### config.mk
export PLATFORM = asap7
export DESIGN_NAME = usb3_slfifo_tx
export DESIGN_NICKNAME = d
export VERILOG_FILES = /design/src/rtl/usb3_slfifo_tx.sv
export SDC_FILE = /design/constraint.sdc
export NUM_CORES = 1
export LEC_CHECK = 0
export ABC_AREA = 1
export BUFFER_PORTS_ARGS = -buffer_cell BUFx3_ASAP7_75t_R
export CAP_MARGIN = 15
export CORE_ASPECT_RATIO = 0.9
export CORE_MARGIN = 1
export CORE_UTILIZATION = 45
export CORNER = BC
export CTS_CLUSTER_SIZE = 10
export DETAILED_ROUTE_END_ITERATION = 10
export PLACE_DENSITY_LB_ADDON = 0.05
export SETUP_SLACK_MARGIN = 30.0
export SLEW_MARGIN = 10
export SYNTH_ARGS = -nofsm -noshare
export SYNTH_HDL_FRONTEND = slang
export SYNTH_SLANG_ARGS = --single-unit
export TNS_END_PERCENT = 1
### constraint.sdc
# times in ps, capacitances in fF
create_clock -name clk -period 400 [get_ports clk]
set_input_delay 80 -clock clk [delete_from_list [all_inputs] [get_ports clk]]
set_output_delay 80 -clock clk [all_outputs]
set_load 5 [all_outputs]
### src/rtl/usb3_slfifo_tx.sv
// rtl/usb3_slfifo_tx.sv - FX3 slave-FIFO write master: bursts a 32-bit valid/ready stream into one FX3 socket.
// Bus outputs are registered; a word accepted on a handshake is strobed onto DQ one cycle later.
module usb3_slfifo_tx #(
  parameter int          BURST_LEN = 256,
  parameter int          TURN_CYC  = 4,
  parameter int          TIMEOUT   = 1024,
  parameter logic [1:0]  SOCKET    = 2'd0
) (
  input  logic        clk,
  input  logic        rst,
  input  logic [31:0] tx_data,
  input  logic        tx_valid,
  input  logic        tx_last,
  output logic        tx_ready,
  input  logic        USB3_FLAGB,
  output logic [31:0] USB3_DQ_O,
  output logic        USB3_DQ_OE,
  output logic        USB3_SLCS_N,
  output logic        USB3_SLWR_N,
  output logic        USB3_PKTEND_N,
  output logic [1:0]  USB3_A,
  output logic        busy,
  output logic [15:0] pkt_count
);

  localparam int BW = $clog2(BURST_LEN + 1);
  localparam int TW = $clog2(((TIMEOUT > TURN_CYC) ? TIMEOUT : TURN_CYC) + 1);
  localparam logic [BW-1:0] BEAT_MAX  = BW'(BURST_LEN);
  localparam logic [BW-1:0] BEAT_LAST = BW'(BURST_LEN - 1);
  localparam logic [TW-1:0] TIMER_END = TW'(TIMEOUT - 1);
  localparam logic [TW-1:0] TURN_END  = TW'(TURN_CYC - 1);

  typedef enum logic [1:0] {IDLE, WRITE, FLUSH, TURN} state_t;

  state_t        state;
  logic          flagb_q;
  logic [BW-1:0] beat_cnt;
  logic [TW-1:0] timer;
  logic          hs;

  assign tx_ready = (state == WRITE) && (beat_cnt < BEAT_MAX);
  assign hs       = tx_valid && tx_ready;
  assign busy     = (state != IDLE);

  always_ff @(posedge clk) begin
    if (rst) begin
      state         <= IDLE;
      flagb_q       <= 1'b0;
      beat_cnt      <= '0;
      timer         <= '0;
      pkt_count     <= 16'd0;
      USB3_DQ_O     <= 32'd0;
      USB3_DQ_OE    <= 1'b0;
      USB3_SLCS_N   <= 1'b1;
      USB3_SLWR_N   <= 1'b1;
      USB3_PKTEND_N <= 1'b1;
      USB3_A        <= SOCKET;
    end else begin
      flagb_q <= USB3_FLAGB;
      USB3_A  <= SOCKET;
      case (state)
        IDLE: begin
          USB3_SLWR_N   <= 1'b1;
          USB3_PKTEND_N <= 1'b1;
          if (tx_valid && flagb_q) begin
            state       <= WRITE;
            USB3_SLCS_N <= 1'b0;
            USB3_DQ_OE  <= 1'b1;
            beat_cnt    <= '0;
            timer       <= '0;
          end
        end
        WRITE: begin
          USB3_PKTEND_N <= 1'b1;
          if (hs) begin
            USB3_DQ_O   <= tx_data;
            USB3_SLWR_N <= 1'b0;
            beat_cnt    <= beat_cnt + 1'b1;
            timer       <= '0;
            // A full buffer commits itself on the FX3 side, so the last beat never gets PKTEND.
            if (beat_cnt == BEAT_LAST) begin
              pkt_count <= pkt_count + 16'd1;
              state     <= TURN;
            end else if (tx_last) begin
              USB3_PKTEND_N <= 1'b0;
              pkt_count     <= pkt_count + 16'd1;
              state         <= TURN;
            end
          end else begin
            USB3_SLWR_N <= 1'b1;
            if (beat_cnt != '0) begin
              if (timer == TIMER_END) begin
                state <= FLUSH;
                timer <= '0;
              end else begin
                timer <= timer + 1'b1;
              end
            end
          end
        end
        FLUSH: begin
          USB3_SLWR_N   <= 1'b1;
          USB3_PKTEND_N <= 1'b0;
          pkt_count     <= pkt_count + 16'd1;
          timer         <= '0;
          state         <= TURN;
        end
        TURN: begin
          // DQ_OE drops one cycle in, after the final strobe has been presented.
          USB3_SLWR_N   <= 1'b1;
          USB3_PKTEND_N <= 1'b1;
          USB3_DQ_OE    <= 1'b0;
          if (timer == TURN_END) begin
            USB3_SLCS_N <= 1'b1;
            timer       <= '0;
            state       <= IDLE;
          end else begin
            timer <= timer + 1'b1;
          end
        end
        default: state <= IDLE;
      endcase
    end
  end

endmodule

### asap7_excerpts/config.mk
# From asap7/config.mk (excerpt)
# The design's config.mk overrides what is set with ?=.
export DONT_USE_CELLS          = *x1p*_ASAP7* *xp*_ASAP7*
export DONT_USE_CELLS          += SDF* ICG*
export MIN_ROUTING_LAYER       ?= M2
export MIN_CLK_ROUTING_LAYER   ?= M4
export MAX_ROUTING_LAYER       ?= M7
### asap7_excerpts/tech.lef
# From asap7/lef/asap7_tech_1x_201209.lef (excerpt)
LAYER M1
  TYPE ROUTING ;
  DIRECTION VERTICAL ;
  PITCH 0.036 ;
  WIDTH 0.018 ;
END M1
LAYER M2
  TYPE ROUTING ;
  DIRECTION HORIZONTAL ;
  WIDTH 0.018 ;
  PITCH 0.045 0.036 ;
END M2
LAYER M3
  TYPE ROUTING ;
  DIRECTION VERTICAL ;
  PITCH 0.036 ;
  WIDTH 0.018 ;
END M3
LAYER M4
  TYPE ROUTING ;
  DIRECTION HORIZONTAL ;
  PITCH 0.048 ;
  WIDTH 0.024 ;
END M4
LAYER M5
  TYPE ROUTING ;
  DIRECTION VERTICAL ;
  PITCH 0.048 ;
  WIDTH 0.024 ;
END M5
LAYER M6
  TYPE ROUTING ;
  DIRECTION HORIZONTAL ;
  PITCH 0.064 ;
  WIDTH 0.032 ;
END M6
LAYER M7
  TYPE ROUTING ;
  DIRECTION VERTICAL ;
  PITCH 0.064 ;
  WIDTH 0.032 ;
  TYPE ROUTING ;
  DIRECTION VERTICAL ;
END M7
# From asap7/lef/asap7sc7p5t_28_R_1x_220121a.lef (excerpt)
SITE asap7sc7p5t
  CLASS CORE ;
  SIZE 0.054 BY 0.270 ;
END asap7sc7p5t
### asap7_excerpts/setRC.tcl
# From asap7/setRC.tcl (excerpt)
# kohm/um and fF/um, for estimates until the routed wires are extracted.
set_layer_rc -layer M2 -resistance 4.62311E-02 -capacitance 1.84542E-01
set_layer_rc -layer M3 -resistance 3.63251E-02 -capacitance 1.53955E-01
set_layer_rc -layer M4 -resistance 2.03083E-02 -capacitance 1.89434E-01
set_layer_rc -layer M5 -resistance 1.93005E-02 -capacitance 1.71593E-01
set_layer_rc -layer M6 -resistance 1.18619E-02 -capacitance 1.76146E-01
set_layer_rc -layer M7 -resistance 1.25311E-02 -capacitance 1.47030E-01
set_wire_rc -signal -resistance 3.23151E-02 -capacitance 1.73323E-01
set_wire_rc -clock -resistance 5.13971E-02 -capacitance 1.44549E-01
### asap7_excerpts/cells.lib
/* An excerpt, not the whole library; the values are those that the flow read. It holds, for a
   selection of cell families, the type with the most total area after synthesis of run 1. Some
   cells of the worst setup path after synthesis of run 1 are included. Delay tables are given for
   some arcs of that path. The other tables are samples, cut to their first index points. Units and
   nominal conditions, the same in each file, are given once. Other cells, attributes and tables are
   omitted. */
/* asap7/lib/NLDM/asap7sc7p5t_INVBUF_RVT_FF_nldm_220122.lib.gz */
library (asap7sc7p5t_INVBUF_RVT_FF_nldm_211120) {
  delay_model : table_lookup;
  capacitive_load_unit (1,ff);
  leakage_power_unit : "1pW";
  time_unit : "1ps";
  voltage_unit : "1V";
  nom_temperature : 0;
  nom_voltage : 0.77;
  operating_conditions (PVT_0P77V_0C) {
    process : 1;
    temperature : 0;
    voltage : 0.77;
  }
  lu_table_template (delay_template_7x7_x1) {
    variable_1 : input_net_transition;
    variable_2 : total_output_net_capacitance;
  }
  cell (INVx1_ASAP7_75t_R) {
    area : 0.04374;
    pin (Y) {
      direction : output;
      function : "!A";
      timing () {
        related_pin : "A";
        timing_sense : negative_unate;
        timing_type : combinational;
        cell_fall (delay_template_7x7_x1) {
          index_1 ("5, 10, 20, 40, 80, 160, 320");
          index_2 ("0.72, 1.44, 2.88, 5.76, 11.52, 23.04, 46.08");
          values ( \
            "4.69356, 6.37879, 9.72935, 16.3992, 29.7051, 56.2699, 109.458", \
            "5.91043, 7.93671, 11.3697, 17.9746, 31.2557, 57.8164, 110.967", \
            "7.4414, 10.1602, 14.3589, 21.2492, 34.4354, 61.0358, 114.182", \
            "9.35102, 13.0167, 18.6943, 27.2499, 40.9069, 67.4718, 120.526", \
            "11.6061, 16.525, 24.021, 35.6269, 53.035, 80.1167, 133.667", \
            "14.0438, 20.6049, 30.6629, 45.8437, 69.4384, 104.651, 159.314", \
            "15.9662, 24.7547, 38.2493, 58.9832, 90.5531, 137.12, 207.424" \
          );
        }
      }
    }
    pin (A) {
      direction : input;
      capacitance : 0.683716;
      rise_capacitance : 0.683678;
      fall_capacitance : 0.683716;
    }
  }
}
/* asap7/lib/NLDM/asap7sc7p5t_OA_RVT_FF_nldm_211120.lib.gz */
library (asap7sc7p5t_OA_RVT_FF_nldm_211120) {
  cell (OA21x2_ASAP7_75t_R) {
    area : 0.10206;
    leakage_power () {
      value : 118.393;
    }
    pin (Y) {
      direction : output;
      function : "(A1 * B) + (A2 * B)";
    }
    pin (A1) {
      direction : input;
      capacitance : 0.618357;
      rise_capacitance : 0.61012;
      fall_capacitance : 0.618357;
    }
    pin (A2) {
      direction : input;
      capacitance : 0.64849;
      rise_capacitance : 0.64849;
      fall_capacitance : 0.648421;
    }
    pin (B) {
      direction : input;
      capacitance : 0.636321;
      rise_capacitance : 0.636321;
      fall_capacitance : 0.629252;
    }
  }
}
/* asap7/lib/NLDM/asap7sc7p5t_SIMPLE_RVT_FF_nldm_211120.lib.gz */
library (asap7sc7p5t_SIMPLE_RVT_FF_nldm_250407) {
  lu_table_template (delay_template_7x7) {
    variable_1 : input_net_transition;
    variable_2 : total_output_net_capacitance;
  }
  cell (NAND2x1_ASAP7_75t_R) {
    area : 0.08748;
    cell_leakage_power : 73.0228;
    leakage_power () {
      value : 73.0228;
    }
    pin (Y) {
      direction : output;
      function : "(!A) + (!B)";
      timing () {
        related_pin : "B";
        timing_sense : negative_unate;
        timing_type : combinational;
        cell_fall (delay_template_7x7) {
          index_1 ("5, 10, 20, 40, 80, 160, 320");
          index_2 ("0.72, 1.44, 2.88, 5.76, 11.52, 23.04, 46.08");
          values ( \
            "5.07962, 6.60964, 9.56679, 15.401, 26.994, 50.1675, 96.4414", \
            "6.2146, 8.04685, 11.0664, 16.9149, 28.5445, 51.6913, 98.0291", \
            "7.52647, 9.95867, 13.8238, 19.9753, 31.6101, 54.7895, 101.113", \
            "9.01385, 12.2779, 17.3905, 25.3686, 37.7962, 60.9974, 107.375", \
            "10.4924, 14.7092, 21.5665, 32.2384, 48.427, 73.4517, 119.847", \
            "11.2839, 16.9624, 26.0131, 40.2937, 61.8858, 94.5008, 144.766", \
            "10.0819, 17.6799, 29.8127, 48.5209, 77.6413, 121.129, 186.739" \
          );
        }
      }
    }
    pin (A) {
      direction : input;
      capacitance : 1.07898;
      rise_capacitance : 1.07898;
      fall_capacitance : 1.04531;
    }
    pin (B) {
      direction : input;
      capacitance : 1.08055;
      rise_capacitance : 1.07894;
      fall_capacitance : 1.08055;
    }
  }
  cell (OR2x2_ASAP7_75t_R) {
    area : 0.08748;
    pin (Y) {
      direction : output;
      function : "(A) + (B)";
      timing () {
        related_pin : "B";
        timing_sense : positive_unate;
        timing_type : combinational;
        cell_fall (delay_template_7x7) {
          index_1 ("5, 10, 20, 40, 80, 160, 320");
          index_2 ("1.44, 2.88, 5.76, 11.52, 23.04, 46.08, 92.16");
          values ( \
            "16.225, 18.6723, 22.7741, 29.9902, 43.6245, 70.4818, 124.008", \
            "17.7157, 20.1673, 24.2669, 31.485, 45.1278, 71.9987, 125.53", \
            "20.7449, 23.1828, 27.2918, 34.5244, 48.1613, 75.0262, 128.562", \
            "25.3558, 27.8826, 32.067, 39.4018, 53.0628, 79.912, 133.431", \
            "31.7211, 34.3749, 38.662, 46.0449, 59.873, 86.7579, 140.292", \
            "40.5492, 43.4688, 47.965, 55.4839, 69.2089, 96.2105, 149.902", \
            "53.1257, 56.3535, 61.3534, 69.1992, 83.0302, 109.82, 163.451" \
          );
        }
      }
    }
    pin (A) {
      direction : input;
      capacitance : 0.574119;
      rise_capacitance : 0.561511;
      fall_capacitance : 0.574119;
    }
    pin (B) {
      direction : input;
      capacitance : 0.572042;
      rise_capacitance : 0.572042;
      fall_capacitance : 0.571471;
    }
  }
}
/* asap7/lib/NLDM/asap7sc7p5t_SEQ_RVT_FF_nldm_220123.lib */
library (asap7sc7p5t_SEQ_RVT_FF_nldm_220123) {
  power_lut_template (passive_power_template_7x1) {
    variable_1 : input_transition_time;
  }
  cell (DFFHQNx1_ASAP7_75t_R) {
    area : 0.2916;
    leakage_power () {
      value : 150.698;
    }
    pin (QN) {
      direction : output;
      function : "IQN";
    }
    pin (CLK) {
      direction : input;
      capacitance : 0.52201;
      rise_capacitance : 0.517449;
      fall_capacitance : 0.52201;
      internal_power () {
        when : "(!D * !QN)";
        fall_power (passive_power_template_7x1) {
          index_1 ("5, 10, 20");
          values ( \
            "0.729938, 0.724046, 0.718802" \
          );
        }
      }
    }
    pin (D) {
      direction : input;
      capacitance : 0.62135;
      rise_capacitance : 0.62135;
      fall_capacitance : 0.619256;
    }
    ff (IQN,IQNN) {
      clocked_on : "CLK";
      next_state : "!D";
    }
  }
}
* Yosys cells after proc, flatten, opt, wreduce, memory -nomap -nowiden
Index checks and enable logic that the tools add are counted.
** Word-level totals
- Bits in registers :: 75
- Bits in latches :: 0
- RAM bits :: 0
- Bits in read-only memories :: 0
- Input port bits :: 37
- Output and inout port bits :: 56
- Logic and storage cells :: 77
- Memories kept :: 0
** Operators by class
- $add $sub $neg :: 3
- Multiply operators :: 0
- Div/mod/pow operators :: 0
- $lt $le $gt $ge :: 1
- Equality and inequality tests :: 13
- Shift operators :: 0
- Mux-type cells :: 32
- Bitwise gates (word level) :: 0
- Reduce and logical (&&, ||, !) cells :: 18
** Operator list (number)
- $mux 11 :: 5
- $mux 16 :: 3
- $pmux 11 s4 :: 1
- $pmux 16 s2 :: 1
- $mux 9 :: 2
- $pmux 9 s2 :: 1
- $add 16x1->16 const B :: 1
- $mux 2 :: 7
- $add 11x1->11 const B :: 1
- $eq 11x10->1 const B :: 1
- $eq 11x2->1 const B :: 1
- $add 9x1->9 const B :: 1
- $eq 9x8->1 const B :: 1
- $lt 9x9->1 const B :: 1
- $ne 3x2->1 const B :: 3
- $reduce_and 3->1 :: 3
- $reduce_bool 9->1 :: 1
- $pmux 2 s4 :: 1
- $reduce_bool 2->1 :: 4
- $mux 1 :: 7
- $ne 2x2->1 const B :: 3
- $pmux 1 s2 :: 3
- $reduce_and 2->1 :: 3
- $reduce_and 5->1 :: 1
- 8 further kinds :: 11

* Logic depth before layout (Yosys ltp)
Gate-level depths: netlist of run 1.
- Depth in word-level cells :: 5
- Gate-level depth with buffers :: 10
- Mapped depth without buffers :: 9

* Worst setup path before layout of run 1
Ideal clock, no wire load.
- Path type :: input to register
- Start point :: input tx_valid
- End point :: register beat_cnt[5]
- Library setup time :: 15.3 ps
- Data arrival time :: 201.1 ps
- Required time :: 384.7 ps
- Path slack :: 183.6 ps
- Cell stages on the path :: 7
- Path through :: INVx1 > OR4x1 > NAND2x1 > NAND2x1 > OR2x2 > AND2x2 > NOR2x1
** On the way
- Longest elaborated chain between the ends :: 3
** Ends and longest elaborated chain
- start, declared :: line 12 : input logic tx_valid,
- $logic_and 1x1->1, on equally long branches :: line 42, 65
- $ne 2x2->1 (no line)
- $reduce_and 3->1 (no line) *
- end signal, assigned :: line 78 : beat_cnt <= beat_cnt + 1'b1;
- end, declared :: line 37 : logic [BW-1:0] beat_cnt;
Mark *: on every way between the ends. The rest lies on a longest branch, timed or not.
A chain may end at the register's enable or synchronous reset.

* Worst setup path after layout of run 1
- Start point :: register state[1]
- End point :: register beat_cnt[5]
** On the way
- Longest elaborated chain between the ends :: 5
** Ends and longest elaborated chain
- start, declared :: line 35 : state_t state;
- start signal, assigned :: line 47 : state <= IDLE;
- start signal, assigned :: line 66 : state <= WRITE;
- start signal, assigned :: line 83 : state <= TURN;
- $eq 2x1->1 :: line 41, 61
- $logic_and 1x1->1 :: line 41 : assign tx_ready = (state == WRITE) && (beat_cnt < BEAT_MAX);
- $logic_and 1x1->1 :: line 42 : assign hs = tx_valid && tx_ready;
- $ne 2x2->1 (no line)
- $reduce_and 3->1 (no line)
Several ways; a longest one is shown, not always the timed one.

* The excerpt's cells in the synthesized netlist of run 1
** Cells by type
- DFFHQNx1 :: number 75, total area 21.870 um2
- OA21x2 :: number 73, total area 7.450 um2
- NAND2x1 :: number 62, total area 5.424 um2
- INVx1 :: number 85, total area 3.718 um2
- OR2x2 :: number 1, total area 0.087 um2
- types not in the excerpt (26) :: number 185, total area 19.231 um2
- all cells :: number 481, total area 57.781 um2

* Cell delays on the worst setup path before layout of run 1
Ideal clock, no wire load.
** Launch
- Path type :: input to register
- Input arrival :: 80.0 ps
** Arc by arc
- INVx1 :: timing arc A->Y, edges rise->fall, input slew 0.0 ps, fanout 2, load capacitance 1.26 fF, cell delay 4.5 ps, output arrival 84.5 ps
- OR4x1 :: timing arc C->Y, edges fall->fall, input slew 6.8 ps, fanout 5, load capacitance 3.83 fF, cell delay 35.5 ps, output arrival 120.0 ps
- NAND2x1 :: timing arc B->Y, edges fall->rise, input slew 25.2 ps, fanout 5, load capacitance 4.08 fF, cell delay 22.1 ps, output arrival 142.1 ps
- NAND2x1 :: timing arc B->Y, edges rise->fall, input slew 31.8 ps, fanout 4, load capacitance 2.94 fF, cell delay 16.1 ps, output arrival 158.1 ps
- OR2x2 :: timing arc B->Y, edges fall->fall, input slew 21.3 ps, fanout 2, load capacitance 1.21 fF, cell delay 20.7 ps, output arrival 178.8 ps
- AND2x2 :: timing arc A->Y, edges fall->fall, input slew 7.9 ps, fanout 1, load capacitance 1.09 fF, cell delay 15.2 ps, output arrival 194.0 ps
- NOR2x1 :: timing arc A->Y, edges fall->rise, input slew 6.9 ps, fanout 1, load capacitance 0.62 fF, cell delay 7.1 ps, output arrival 201.1 ps
** End of the path
- Data arrival time :: 201.1 ps
- Required time :: 384.7 ps
- Path slack :: 183.6 ps

==> impl_metrics.prom, run 1 <==
# TYPE chip_impl_metric gauge
chip_impl_metric{name="grt_pass1_vias",unit=""} 3673
chip_impl_metric{name="tritoncts.num_buffers",unit=""} 9
chip_impl_metric{name="dpl_worst_slack",unit="ps"} 131.3
chip_impl_metric{name="global_route.overflow_total",unit=""} 0
chip_impl_info{name="layout.cells.most_common_list",value="92 x BUFx3, 85 x INVx1, 75 x DFFHQNx1, 73 x OA21x2, 62 x NAND2x1"} 1
chip_impl_metric{name="cts_resized",unit=""} 0
chip_impl_info{name="min_to",value="pkt_count[9]"} 1
chip_impl_info{name="rsz0062_at_grt",value="false"} 1
chip_impl_metric{name="cp.required",unit="ps"} 440
chip_impl_metric{name="worst_slack",unit="ps"} 133.1
chip_impl_metric{name="post_dp_cell_area",unit="µm²"} 66.69
chip_impl_info{name="cts_root_buf",value="BUFx4"} 1
chip_impl_metric{name="synthCells",unit=""} 481
chip_impl_metric{name="number_of_fillers_in_the_final_layout",unit=""} 705
chip_impl_metric{name="min_delay_path_depth",unit=""} 1
chip_impl_metric{name="die_h",unit="µm"} 12.75
chip_impl_metric{name="final_area",unit="µm²"} 68.85
chip_impl_metric{name="rrSetupSlack",unit="ps"} 133
chip_impl_metric{name="drt_pass1_iterations",unit=""} 3
chip_impl_info{name="endpoint_kind",value="flop"} 1
chip_impl_metric{name="worst_r2r_path_depth",unit=""} 9
chip_impl_metric{name="htree_num_levels",unit=""} 3
chip_impl_metric{name="sequential_share_of_the_synthesized_area",unit="%"} 37.85
chip_impl_metric{name="maxCapViolCount",unit=""} 0
chip_impl_metric{name="final_hpwl_from_detailed_placement",unit="µm"} 831.9
chip_impl_metric{name="num_antenna_cells",unit=""} 0
chip_impl_info{name="worst_setup_path_start_kind",value="flop"} 1
chip_impl_metric{name="crit_fanout",unit=""} 35
chip_impl_metric{name="layout_min_cycle_time",unit="ps"} 266.9
chip_impl_metric{name="holdBufCountCts",unit=""} 0
chip_impl_metric{name="avgSynthCellArea",unit="µm²"} 0.1201
chip_impl_metric{name="total_count_of_max_transition_violations_in_the_final_report",unit=""} 0
chip_impl_metric{name="num-nets-final",unit=""} 604
chip_impl_info{name="hold_path.class",value="flop to flop"} 1
chip_impl_metric{name="number_of_buffers_between_clock_root_and_the_deepest_sink",unit=""} 2
chip_impl_metric{name="finalSetupViolations",unit=""} 0
chip_impl_metric{name="drt_first_iter_violations",unit=""} 55
chip_impl_metric{name="netlist_area",unit="µm²"} 57.78
chip_impl_metric{name="hold_viol_final",unit=""} 0
chip_impl_metric{name="post_synth_num_cell_types",unit=""} 31
chip_impl_metric{name="core.rowCount",unit=""} 39
chip_impl_metric{name="num_io_pins",unit=""} 93
chip_impl_metric{name="routed-via-count",unit=""} 3951
chip_impl_info{name="rr_startpoint",value="state[1]"} 1
chip_impl_metric{name="finalSetupTns",unit="ps"} 0
chip_impl_metric{name="area_growth",unit="%"} 19.15
chip_impl_metric{name="clk_slew_on_worst_s_h_paths",unit="ps"} 17
chip_impl_metric{name="postCtsSetupBuffers",unit=""} 0
chip_impl_info{name="worst_r2r_endpoint",value="beat_cnt[5]"} 1
chip_impl_metric{name="power_density",unit="mW/mm²"} 13060
chip_impl_info{name="layout.cells.most_common",value="BUFx3"} 1
chip_impl_info{name="status",value="complete, no violations"} 1
chip_impl_info{name="synth_top_flop_cell",value="DFFHQNx1"} 1
chip_impl_metric{name="postSynthRegisterBits",unit=""} 75
chip_impl_metric{name="portion_of_the_clock_cycle_consumed_by_the_worst_path_in_the_final_layout",unit="%"} 66.72
chip_impl_metric{name="max_freq",unit="MHz"} 3747
chip_impl_metric{name="tritoncts_num_sinks",unit=""} 75
chip_impl_metric{name="initial_core_util",unit="%"} 46.19
chip_impl_info{name="hp-start",value="pkt_count[9]"} 1
chip_impl_metric{name="dieWidth",unit="µm"} 13.94
chip_impl_metric{name="antenna_left",unit=""} 0
chip_impl_metric{name="drt-wirelength-per-cell",unit="µm"} 1.682
chip_impl_metric{name="layout-drive-gt1-share",unit="%"} 37.76
chip_impl_metric{name="grt_max_degree",unit=""} 36
chip_impl_metric{name="yosys_warnings",unit=""} 1
chip_impl_metric{name="skew",unit="ps"} 2.581
chip_impl_metric{name="async_reset_ff_share",unit="%"} 0
chip_impl_metric{name="max-slew-margin-rel",unit="%"} 42.11
chip_impl_metric{name="finalWeightedCongestion",unit=""} 0.5503
chip_impl_metric{name="coreArea",unit="µm²"} 125.1
chip_impl_metric{name="grt_util_all_layers",unit="%"} 7.746
chip_impl_metric{name="totalPowerFinal",unit="W"} 0.0008994
chip_impl_metric{name="worst_skew_pair.late_latency",unit="ps"} 48
chip_impl_metric{name="placement.io_buffers",unit=""} 90
chip_impl_metric{name="max_ir_drop_vdd",unit="mV"} 3.231
chip_impl_metric{name="wire_length_of_the_first_global_routing_pass",unit="µm"} 1767
chip_impl_metric{name="worst-slew-pin-transition",unit="ps"} 185.3
chip_impl_metric{name="wirelength",unit="µm"} 1093
chip_impl_info{name="tritoncts",value="done"} 1
chip_impl_metric{name="leakage_power",unit="nW"} 43.63
chip_impl_metric{name="critical_path_arrival",unit="ps"} 307
chip_impl_info{name="worstSetupStartpoint",value="state[1]"} 1
chip_impl_metric{name="post-route-drc-count",unit=""} 0
chip_impl_metric{name="post_drt_via_cell_ratio",unit=""} 6.078
chip_impl_metric{name="die_area",unit="µm²"} 177.8
chip_impl_info{name="timing.setup.critical_path_class",value="flop to flop"} 1
sequential cells by signal, indices dropped and copies added (netlist names):
signal	cells
USB3_DQ_OE	1
pkt_count	16
timer	11
beat_cnt	9
state	2
USB3_DQ_O	32
USB3_PKTEND_N	1
USB3_SLWR_N	1
flagb_q	1
USB3_SLCS_N	1
through the flow:
| stage | std cells | utilization [%] | hold slack [ps] |
|---|---|---|---|
| floorplan | 482 | - | 35.16 |
| detailed placement | 634 | 53.31 | 36.25 |
| global route | 650 | 55.04 | 37.33 |
| CTS | 650 | 55.04 | 36.41 |
| global placement | 634 | 53.31 | 36.02 |
| finish | 650 | 55.04 | 36.12 |
worst max-delay path by stage:
stage,to,cells after the start
6_report,beat_cnt[5],9
5_1_grt,beat_cnt[5],9
4_1_cts,beat_cnt[5],9
3_5_place_dp,USB3_DQ_O[19],5
3_3_place_gp,USB3_DQ_O[19],5
2_1_floorplan,beat_cnt[5],7
logic make-up (layout without fill, tap and decap cells):
group | count (synthesis) | after routing | share of synthesized area, %
buffers and inverters | 109 | 199 | 9.715
other | 1 | 2 | 0.07570
AO/OA/AOI/OAI | 124 | 124 | 23.06
XOR/XNOR | 3 | 3 | 0.8327
AND/OR/NAND/NOR | 169 | 169 | 28.46
flip-flops | 75 | 75 | 37.85
layout make-up:
cell class / instances / area [µm²] / share of cell area [%]
clock inverter: 2 / 0.1458 / 0.2118
multi-input combinational: 296 / 30.25 / 43.94
tap: 78 / 2.274 / 3.304
clock buffer: 14 / 2.012 / 2.922
inverter: 91 / 4.155 / 6.036
timing repair buffer: 92 / 8.048 / 11.69
sequential: 75 / 21.87 / 31.77
tie: 2 / 0.08748 / 0.1271
per-layer routing:
| metal | GRT usage (%) | vias up | routed length (µm) |
|---|---|---|---|
| M6 | 0 | 0 | 0 |
| M1 | - | 1680 | - |
| M2 | 19.21 | 2059 | 512 |
| M4 | 3.674 | 48 | 83 |
| M7 | 0 | - | 0 |
| M5 | 2.122 | 0 | 34 |
| M3 | 13.31 | 164 | 463 |
worst max-delay path, cell delays in order (launching register included):
cell and delay [ps]:
DFFHQNx1 62, INVx3 14, NOR2x1 17, NAND3x1 20, BUFx3 35, NAND2x1 36, NAND2x1 19, OR2x2 22
AND2x2 15, NOR2x1 7
Yosys cell counts, types with 2 or more instances:
cell type / number / area, µm²
NOR3x1: 10 / 1.604
INVx3: 2 / 0.1458
NAND2x1: 62 / 5.424
NAND2x2: 6 / 0.8748
AO21x1: 5 / 0.4374
AND4x2: 2 / 0.2333
OR3x1: 2 / 0.1750
BUFx6f: 2 / 0.2916
AND2x2: 12 / 1.050
OA211x2: 2 / 0.2333
AND3x1: 17 / 1.487
INVx2: 2 / 0.1166
INVx1: 85 / 3.718
NOR2x2: 2 / 0.2916
OAI21x1: 16 / 1.866
NOR2x1: 48 / 4.199
AOI21x1: 24 / 2.799
INVx4: 2 / 0.1750
BUFx2: 16 / 1.166
DFFHQNx1: 75 / 21.87
OA21x2: 73 / 7.450
XOR2x2: 3 / 0.4811
NAND3x1: 5 / 0.8019
report_power, final:
group	switching [W]	internal (W)	total, W	leakage [nW]
Combinational	0.000194	0.000117	0.000311	29.6
Clock	0.000102	0.000132	0.000234	1.83
Sequential	0.0000197	0.000334	0.000354	12.2
Note: power is estimated with default switching activity, not from simulation.
==> inputs of run 2 (changes only) <==
==> constraint.sdc (replaced) <==
# times in ps, capacitances in fF
create_clock -name clk -period 220 [get_ports clk]
set_input_delay 44 -clock clk [delete_from_list [all_inputs] [get_ports clk]]
set_output_delay 44 -clock clk [all_outputs]
set_load 5 [all_outputs]
==> run 2 against run 1 <==
Against the previous run:
- final area increased by 4.3%
- clock power increased by 83%
- sequential cell count unchanged
- first-iteration DRC count increased by 13%
- worst setup slack got worse by 120 ps
- critical path depth decreased by 4
- worst hold slack got worse by 30 ps
- critical endpoint is now tx_ready
- largest power group is now combinational logic
- clock-buffer cell count decreased by 3
- power increased by 92%
==> impl_metrics.prom, run 2 (same netlist as run 1, synthesis figures left out) <==
# TYPE chip_impl_metric gauge
chip_impl_metric{name="tritoncts_num_sinks",unit=""} 75
chip_impl_metric{name="area_growth",unit="%"} 24.30
chip_impl_metric{name="numPlacedInstances",unit=""} 650
chip_impl_metric{name="num_antenna_cells",unit=""} 0
chip_impl_metric{name="max-slew-margin-rel",unit="%"} 79.19
chip_impl_info{name="worst_setup_path_start_kind",value="flop"} 1
chip_impl_metric{name="holdBufCountCts",unit=""} 0
chip_impl_metric{name="power.switching_fraction",unit="%"} 35.10
chip_impl_metric{name="htree_num_levels",unit=""} 3
chip_impl_metric{name="grt_pass1_vias",unit=""} 3894
chip_impl_metric{name="final_hpwl_from_detailed_placement",unit="µm"} 864.6
chip_impl_metric{name="grt_util_all_layers",unit="%"} 7.962
chip_impl_info{name="max_flop_register",value="USB3_DQ_O"} 1
chip_impl_metric{name="leakage_power",unit="nW"} 47.18
chip_impl_metric{name="initial_core_util",unit="%"} 46.19
chip_impl_metric{name="drt_pass1_iterations",unit=""} 2
chip_impl_metric{name="layout-drive-gt1-share",unit="%"} 41.64
chip_impl_info{name="timing.setup.critical_path_class",value="flop to primary output"} 1
chip_impl_info{name="crit_family",value="flip-flops"} 1
chip_impl_metric{name="finalSetupViolations",unit=""} 0
chip_impl_metric{name="number_of_fillers_in_the_final_layout",unit=""} 697
chip_impl_metric{name="layout.cells.non_filler",unit=""} 676
chip_impl_metric{name="pwr-share-seq",unit="%"} 37.0
chip_impl_metric{name="multi_input_comb_area",unit="µm²"} 30.44
chip_impl_metric{name="post-route-drc-count",unit=""} 0
chip_impl_metric{name="crit_fanout",unit=""} 4
chip_impl_metric{name="largest_reg_flops",unit=""} 32
chip_impl_metric{name="comb_power_share",unit="%"} 38.1
chip_impl_metric{name="finalSetupTns",unit="ps"} 0
chip_impl_info{name="layout.cells.most_common",value="BUFx3"} 1
chip_impl_metric{name="core.rowCount",unit=""} 39
chip_impl_metric{name="antenna_left",unit=""} 0
chip_impl_metric{name="cp.required",unit="ps"} 176
chip_impl_metric{name="number_of_buffers_between_clock_root_and_the_deepest_sink",unit=""} 2
chip_impl_metric{name="ff_latch_area",unit="µm²"} 21.91
chip_impl_metric{name="drt-wirelength-per-cell",unit="µm"} 1.655
chip_impl_metric{name="critPathMaxStageDelay",unit="ps"} 49
chip_impl_info{name="timing.critical_path.slowest_stage_cell",value="DFFHQNx2"} 1
chip_impl_metric{name="die_area",unit="µm²"} 177.8
chip_impl_metric{name="critical_path_arrival",unit="ps"} 162
chip_impl_info{name="layout.cells.most_common_list",value="112 x BUFx3, 83 x INVx1, 73 x OA21x2, 72 x DFFHQNx1, 62 x NAND2x1"} 1
chip_impl_metric{name="clk_slew_on_worst_s_h_paths",unit="ps"} 19
chip_impl_metric{name="crit_buf_inv",unit=""} 3
chip_impl_metric{name="total_count_of_max_transition_violations_in_the_final_report",unit=""} 0
chip_impl_info{name="critical_path.cell_chain",value="BUFx6f, NAND2x2, BUFx6f, NOR2x2, BUFx6f"} 1
chip_impl_metric{name="tritoncts.num_buffers",unit=""} 9
chip_impl_metric{name="global_route.overflow_total",unit=""} 0
chip_impl_metric{name="hold_viol_final",unit=""} 0
chip_impl_info{name="status",value="complete, no violations"} 1
chip_impl_metric{name="power_density",unit="mW/mm²"} 24000
chip_impl_metric{name="p_sw",unit="W"} 0.0006051
chip_impl_metric{name="finalWeightedCongestion",unit=""} 0.5608
chip_impl_info{name="endpoint_kind",value="primary output"} 1
chip_impl_metric{name="dieWidth",unit="µm"} 13.94
chip_impl_metric{name="post_drt_via_cell_ratio",unit=""} 6.143
chip_impl_metric{name="wirelength",unit="µm"} 1119
chip_impl_metric{name="max_freq",unit="MHz"} 4856
chip_impl_info{name="rsz0062_at_grt",value="true"} 1
chip_impl_metric{name="die_h",unit="µm"} 12.75
chip_impl_metric{name="worst_skew_pair.late_latency",unit="ps"} 48
chip_impl_metric{name="power_frac_clock",unit="%"} 24.8
chip_impl_metric{name="drt_first_iter_violations",unit=""} 62
chip_impl_metric{name="routed-via-count",unit=""} 4153
chip_impl_info{name="layout_top_registers",value="USB3_DQ_O x32, pkt_count x16, timer x11"} 1
chip_impl_metric{name="max_ir_drop_vdd",unit="mV"} 5.201
chip_impl_info{name="cts_root_buf",value="BUFx4"} 1
chip_impl_metric{name="num_io_pins",unit=""} 93
chip_impl_metric{name="portion_of_the_clock_cycle_consumed_by_the_worst_path_in_the_final_layout",unit="%"} 93.61
chip_impl_metric{name="whs",unit="ps"} 5.816
chip_impl_metric{name="num-nets-final",unit=""} 631
chip_impl_info{name="tritoncts",value="done"} 1
chip_impl_info{name="timing.critical_path.mode_cell",value="BUFx6f"} 1
chip_impl_metric{name="coreArea",unit="µm²"} 125.1
chip_impl_metric{name="layout_min_cycle_time",unit="ps"} 205.9
chip_impl_metric{name="worst-slew-pin-transition",unit="ps"} 66.59
chip_impl_metric{name="grt_max_degree",unit=""} 33
chip_impl_metric{name="maxCapViolCount",unit=""} 0
chip_impl_metric{name="placement.io_buffers",unit=""} 90
chip_impl_info{name="hold_path.class",value="input port to flop"} 1
chip_impl_metric{name="wire_length_of_the_first_global_routing_pass",unit="µm"} 1816
chip_impl_metric{name="internal_power",unit="W"} 0.001119
chip_impl_metric{name="skew",unit="ps"} 3.035
-- run 2: metal layers --
layer / track usage (%) / vias to the layer above / wire length (µm)
M2: 19.15 / 2165 / 498
M5: 2.541 / 0 / 41
M1: - / 1732 / -
M3: 14.23 / 201 / 486
M6: 0 / 0 / 0
M4: 3.362 / 55 / 94
M7: 0 / - / 0
-- run 2: path summary, 6_finish.rpt --
kind	start	endpoint	slack, ps	cells after the start
worst min-delay path	USB3_FLAGB	flagb_q	6	2
worst min register to register	pkt_count[9]	pkt_count[9]	36	1
worst max register to register	state[0]	timer[6]	14	8
worst max-delay path	state[1]	tx_ready	14	5
-- run 2: worst reg2reg max path, delay by kind of cell (launching register included) --
family | cells | stage delay, ps
compound gates | 4 | 66
flops | 1 | 54
simple gates | 1 | 11
buf+inv | 3 | 63
-- run 2: area by class of cell --
type	count	area share, %
tie cells	2	0.1218
flip-flops and latches	75	30.51
well taps	78	3.167
multi-input cells	296	42.39
repair buffers	119	15.02
inverters	91	5.826
clock inverters	4	0.4669
clock buffers	11	2.497
-- run 2: repair_timing --
action                                  in CTS  in global routing
gates resized for setup                      7                  4
cloned                                       0                  0
endpoints found under the setup margin      66                 71
pin swaps                                    1                  5
endpoints found under the hold margin        0                  0
setup buffers                                2                  9
-- run 2: power groups by stage --
stage	logic (W)	registers (W)	clock network [W]
after global routing	0.000687	0.000640	0.000448
after floorplan	0.000447	0.000663	0
after CTS	0.000623	0.000639	0.000434
after global placement	0.000603	0.000659	0
final	0.000657	0.000639	0.000428
after detailed placement	0.000604	0.000660	0
-- run 2: stage by stage --
step	worst slack (ps)	cell area, µm²	utilization, %	total power [W]
finish	14.05	71.82	57.41	0.001724
CTS	11.87	70.79	56.59	0.001696
detailed placement	8.566	68.23	54.55	0.001264
global route	8.116	71.82	57.41	0.001775
global placement	11.21	68.23	54.55	0.001262
floorplan	14.41	57.85	-	0.001111
==> inputs of run 3 (changes only) <==
==> constraint.sdc (replaced) <==
# times in ps, capacitances in fF
create_clock -name clk -period 220 [get_ports clk]
set_input_delay 44 -clock clk [delete_from_list [all_inputs] [get_ports clk]]
set_output_delay 44 -clock clk [all_outputs]
set_load 10 [all_outputs]
==> run 3 against run 2 <==
Against the previous run:
- final area fell by 0.51%
- die area unchanged
- clock-buffer cell count increased by 2
- via count down 1.6%
- global-route usage down 0.11 points
- routed wire length down 0.89%
- sequential share of layout area rose by 0.16 points
- clock skew decreased by 0.51 ps
- sequential cell count unchanged
- non-clock buffer count is 5 lower
- critical endpoint is now busy
- first-iteration DRC count rose by 48%
==> impl_metrics.prom, run 3 (same netlist as run 1, synthesis figures left out) <==
# TYPE chip_impl_metric gauge
chip_impl_metric{name="grt_pass1_vias",unit=""} 3794
chip_impl_metric{name="routed-via-count",unit=""} 4087
chip_impl_metric{name="wirelength",unit="µm"} 1109
chip_impl_metric{name="largest_reg_flops",unit=""} 32
chip_impl_metric{name="num-nets-final",unit=""} 626
chip_impl_metric{name="numPlacedInstances",unit=""} 646
chip_impl_metric{name="worst-slew-pin-transition",unit="ps"} 74.34
chip_impl_info{name="hold_path.class",value="input port to flop"} 1
chip_impl_info{name="layout.cells.most_common",value="BUFx3"} 1
chip_impl_metric{name="placement.io_buffers",unit=""} 90
chip_impl_metric{name="max_freq",unit="MHz"} 4856
chip_impl_metric{name="dieWidth",unit="µm"} 13.94
chip_impl_metric{name="max-slew-margin-rel",unit="%"} 76.77
chip_impl_info{name="worstSetupStartpoint",value="state[1]"} 1
chip_impl_metric{name="internal_power",unit="W"} 0.001104
chip_impl_metric{name="post_drt_via_cell_ratio",unit=""} 6.082
chip_impl_metric{name="max_ir_drop_vdd",unit="mV"} 6.456
chip_impl_metric{name="initial_core_util",unit="%"} 46.19
chip_impl_metric{name="leakage_power",unit="nW"} 46.86
chip_impl_info{name="max_flop_register",value="USB3_DQ_O"} 1
chip_impl_metric{name="totalPowerFinal",unit="W"} 0.001796
chip_impl_metric{name="drt-wirelength-per-cell",unit="µm"} 1.650
chip_impl_metric{name="finalSetupTns",unit="ps"} 0
chip_impl_metric{name="post-route-drc-count",unit=""} 0
chip_impl_metric{name="finalSetupViolations",unit=""} 0
chip_impl_metric{name="antenna_left",unit=""} 0
chip_impl_metric{name="comb_power_share",unit="%"} 41.3
chip_impl_metric{name="clk_slew_on_worst_s_h_paths",unit="ps"} 18
chip_impl_metric{name="grt_util_all_layers",unit="%"} 7.854
chip_impl_metric{name="global_route.overflow_total",unit=""} 0
chip_impl_metric{name="drt_pass1_iterations",unit=""} 3
chip_impl_metric{name="power_density",unit="mW/mm²"} 25130
chip_impl_metric{name="wl_m3",unit="µm"} 470
chip_impl_metric{name="num_io_pins",unit=""} 93
chip_impl_info{name="layout_top_registers",value="USB3_DQ_O x32, pkt_count x16, timer x11"} 1
chip_impl_metric{name="worst_r2r_path_depth",unit=""} 8
chip_impl_metric{name="die_area",unit="µm²"} 177.8
chip_impl_metric{name="die_h",unit="µm"} 12.75
chip_impl_info{name="rsz0062_at_grt",value="true"} 1
chip_impl_metric{name="crit_fanout",unit=""} 3
chip_impl_metric{name="power.switching_fraction",unit="%"} 38.50
chip_impl_metric{name="critical_path_arrival",unit="ps"} 162
chip_impl_metric{name="maxCapViolCount",unit=""} 0
chip_impl_info{name="status",value="complete, no violations"} 1
chip_impl_metric{name="p_sw",unit="W"} 0.0006915
chip_impl_metric{name="final_area",unit="µm²"} 71.46
chip_impl_metric{name="tritoncts_num_sinks",unit=""} 75
chip_impl_metric{name="skew",unit="ps"} 2.526
chip_impl_metric{name="total_count_of_max_transition_violations_in_the_final_report",unit=""} 0
chip_impl_metric{name="coreArea",unit="µm²"} 125.1
chip_impl_metric{name="num_antenna_cells",unit=""} 0
chip_impl_metric{name="htree_num_levels",unit=""} 3
chip_impl_metric{name="area_growth",unit="%"} 23.67
chip_impl_info{name="endpoint_kind",value="primary output"} 1
chip_impl_info{name="worst_setup_path_start_kind",value="flop"} 1
chip_impl_metric{name="wirelength_m2",unit="µm"} 502
chip_impl_info{name="critical_path.cell_chain",value="BUFx6f, BUFx6f, NAND2x2, BUFx6f"} 1
chip_impl_info{name="timing.critical_path.slowest_stage_cell",value="DFFHQNx2"} 1
chip_impl_metric{name="layout.cells.non_filler",unit=""} 672
chip_impl_metric{name="power_frac_clock",unit="%"} 23.2
chip_impl_metric{name="wire_length_of_the_first_global_routing_pass",unit="µm"} 1809
chip_impl_metric{name="worst_skew_pair.late_latency",unit="ps"} 47
chip_impl_metric{name="holdBufCountCts",unit=""} 0
chip_impl_info{name="tritoncts",value="done"} 1
chip_impl_info{name="rr_startpoint",value="state[0]"} 1
chip_impl_metric{name="tritoncts.num_buffers",unit=""} 9
chip_impl_metric{name="detailroute.wirelength.m4",unit="µm"} 99
chip_impl_metric{name="finalWeightedCongestion",unit=""} 0.5734
chip_impl_metric{name="layout_min_cycle_time",unit="ps"} 205.9
chip_impl_metric{name="post_dp_cell_area",unit="µm²"} 67.91
chip_impl_metric{name="cp.required",unit="ps"} 176
chip_impl_info{name="layout.cells.most_common_list",value="105 x BUFx3, 82 x INVx1, 73 x OA21x2, 72 x DFFHQNx1, 61 x NAND2x1"} 1
chip_impl_metric{name="grt_max_degree",unit=""} 36
chip_impl_metric{name="pwr-share-seq",unit="%"} 35.5
chip_impl_metric{name="final_hpwl_from_detailed_placement",unit="µm"} 849.3
chip_impl_info{name="cts_root_buf",value="BUFx4"} 1
chip_impl_metric{name="number_of_buffers_between_clock_root_and_the_deepest_sink",unit=""} 2
chip_impl_info{name="setup.worst_path.end",value="busy"} 1
chip_impl_metric{name="layout-drive-gt1-share",unit="%"} 41.41
chip_impl_metric{name="drt_first_iter_violations",unit=""} 92
chip_impl_info{name="timing.setup.critical_path_class",value="flop to primary output"} 1
chip_impl_metric{name="critPathMaxStageDelay",unit="ps"} 49
chip_impl_metric{name="rrSetupSlack",unit="ps"} 15
chip_impl_metric{name="hold_viol_final",unit=""} 0
chip_impl_metric{name="core.rowCount",unit=""} 39
chip_impl_info{name="timing.critical_path.mode_cell",value="BUFx6f"} 1
chip_impl_metric{name="portion_of_the_clock_cycle_consumed_by_the_worst_path_in_the_final_layout",unit="%"} 93.60
chip_impl_info{name="worst_r2r_endpoint",value="beat_cnt[3]"} 1
==> run 3: cell types whose count changed in the layout (fill, tap and decap cells not counted), sizes merged <==
cell | before | now
BUF | 130 | 127
INV | 95 | 94
==> run 3: power groups by stage <==
stage / combinational [W] / clock, W / sequential, W
2_1_floorplan: 0.000539 / 0 / 0.000663
3_3_place_gp: 0.000684 / 0 / 0.000660
3_5_place_dp: 0.000684 / 0 / 0.000661
4_1_cts: 0.000728 / 0.000426 / 0.000637
5_1_grt: 0.000770 / 0.000441 / 0.000639
6_report: 0.000743 / 0.000416 / 0.000637
==> run 3: worst min path at each step <==
stage                 start            to  depth (start not counted)
6_report         USB3_FLAGB       flagb_q                          2
5_1_grt          USB3_FLAGB       flagb_q                          2
4_1_cts          USB3_FLAGB       flagb_q                          2
3_5_place_dp   pkt_count[9]  pkt_count[9]                          1
3_3_place_gp   pkt_count[9]  pkt_count[9]                          1
2_1_floorplan  pkt_count[9]  pkt_count[9]                          1
==> run 3: per-layer routing <==
| metal | vias up | GRT usage (%) | part of all wire (%) |
|---|---|---|---|
| M7 | - | 0 | 0 |
| M6 | 0 | 0 | 0 |
| M5 | 0 | 2.378 | 3.2 |
| M4 | 47 | 3.474 | 8.9 |
| M3 | 183 | 13.54 | 42 |
| M2 | 2133 | 19.45 | 45 |
| M1 | 1724 | - | - |
==> run 3: metrics by stage <==
step                      hold slack [ps]  setup slack, ps  util, %
after global routing                1.780            7.979    57.12
after global placement              36.88            18.09    54.29
after floorplan                     35.16            8.522        -
after detailed placement            37.04            14.14    54.29
after CTS                           4.014            11.80    56.64
final                               5.933            14.07    57.12
==> run 3: final cells by class <==
cell class | count | area (µm²)
tie cells | 2 | 0.08748
clock inverters | 3 | 0.2916
flip-flops and latches | 75 | 21.91
well taps | 78 | 2.274
clock buffers | 13 | 1.823
inverters | 91 | 4.199
fillers | 728 | 53.64
repair buffers | 114 | 10.50
multi-input cells | 296 | 30.37
==> run 3: what timing repair did <==
action	4_1_cts	5_1_grt
endpoints found under the hold margin	0	0
endpoints found under the setup margin	70	76
setup buffers	4	6
pin swaps	2	1
gates resized for setup	13	2
==> run 3: critical path, delay by kind of cell (launching register included) <==
kind | cells | cell delay (ps)
AND/OR/NAND/NOR | 1 | 13
flip-flops | 1 | 49
buffers and inverters | 3 | 49
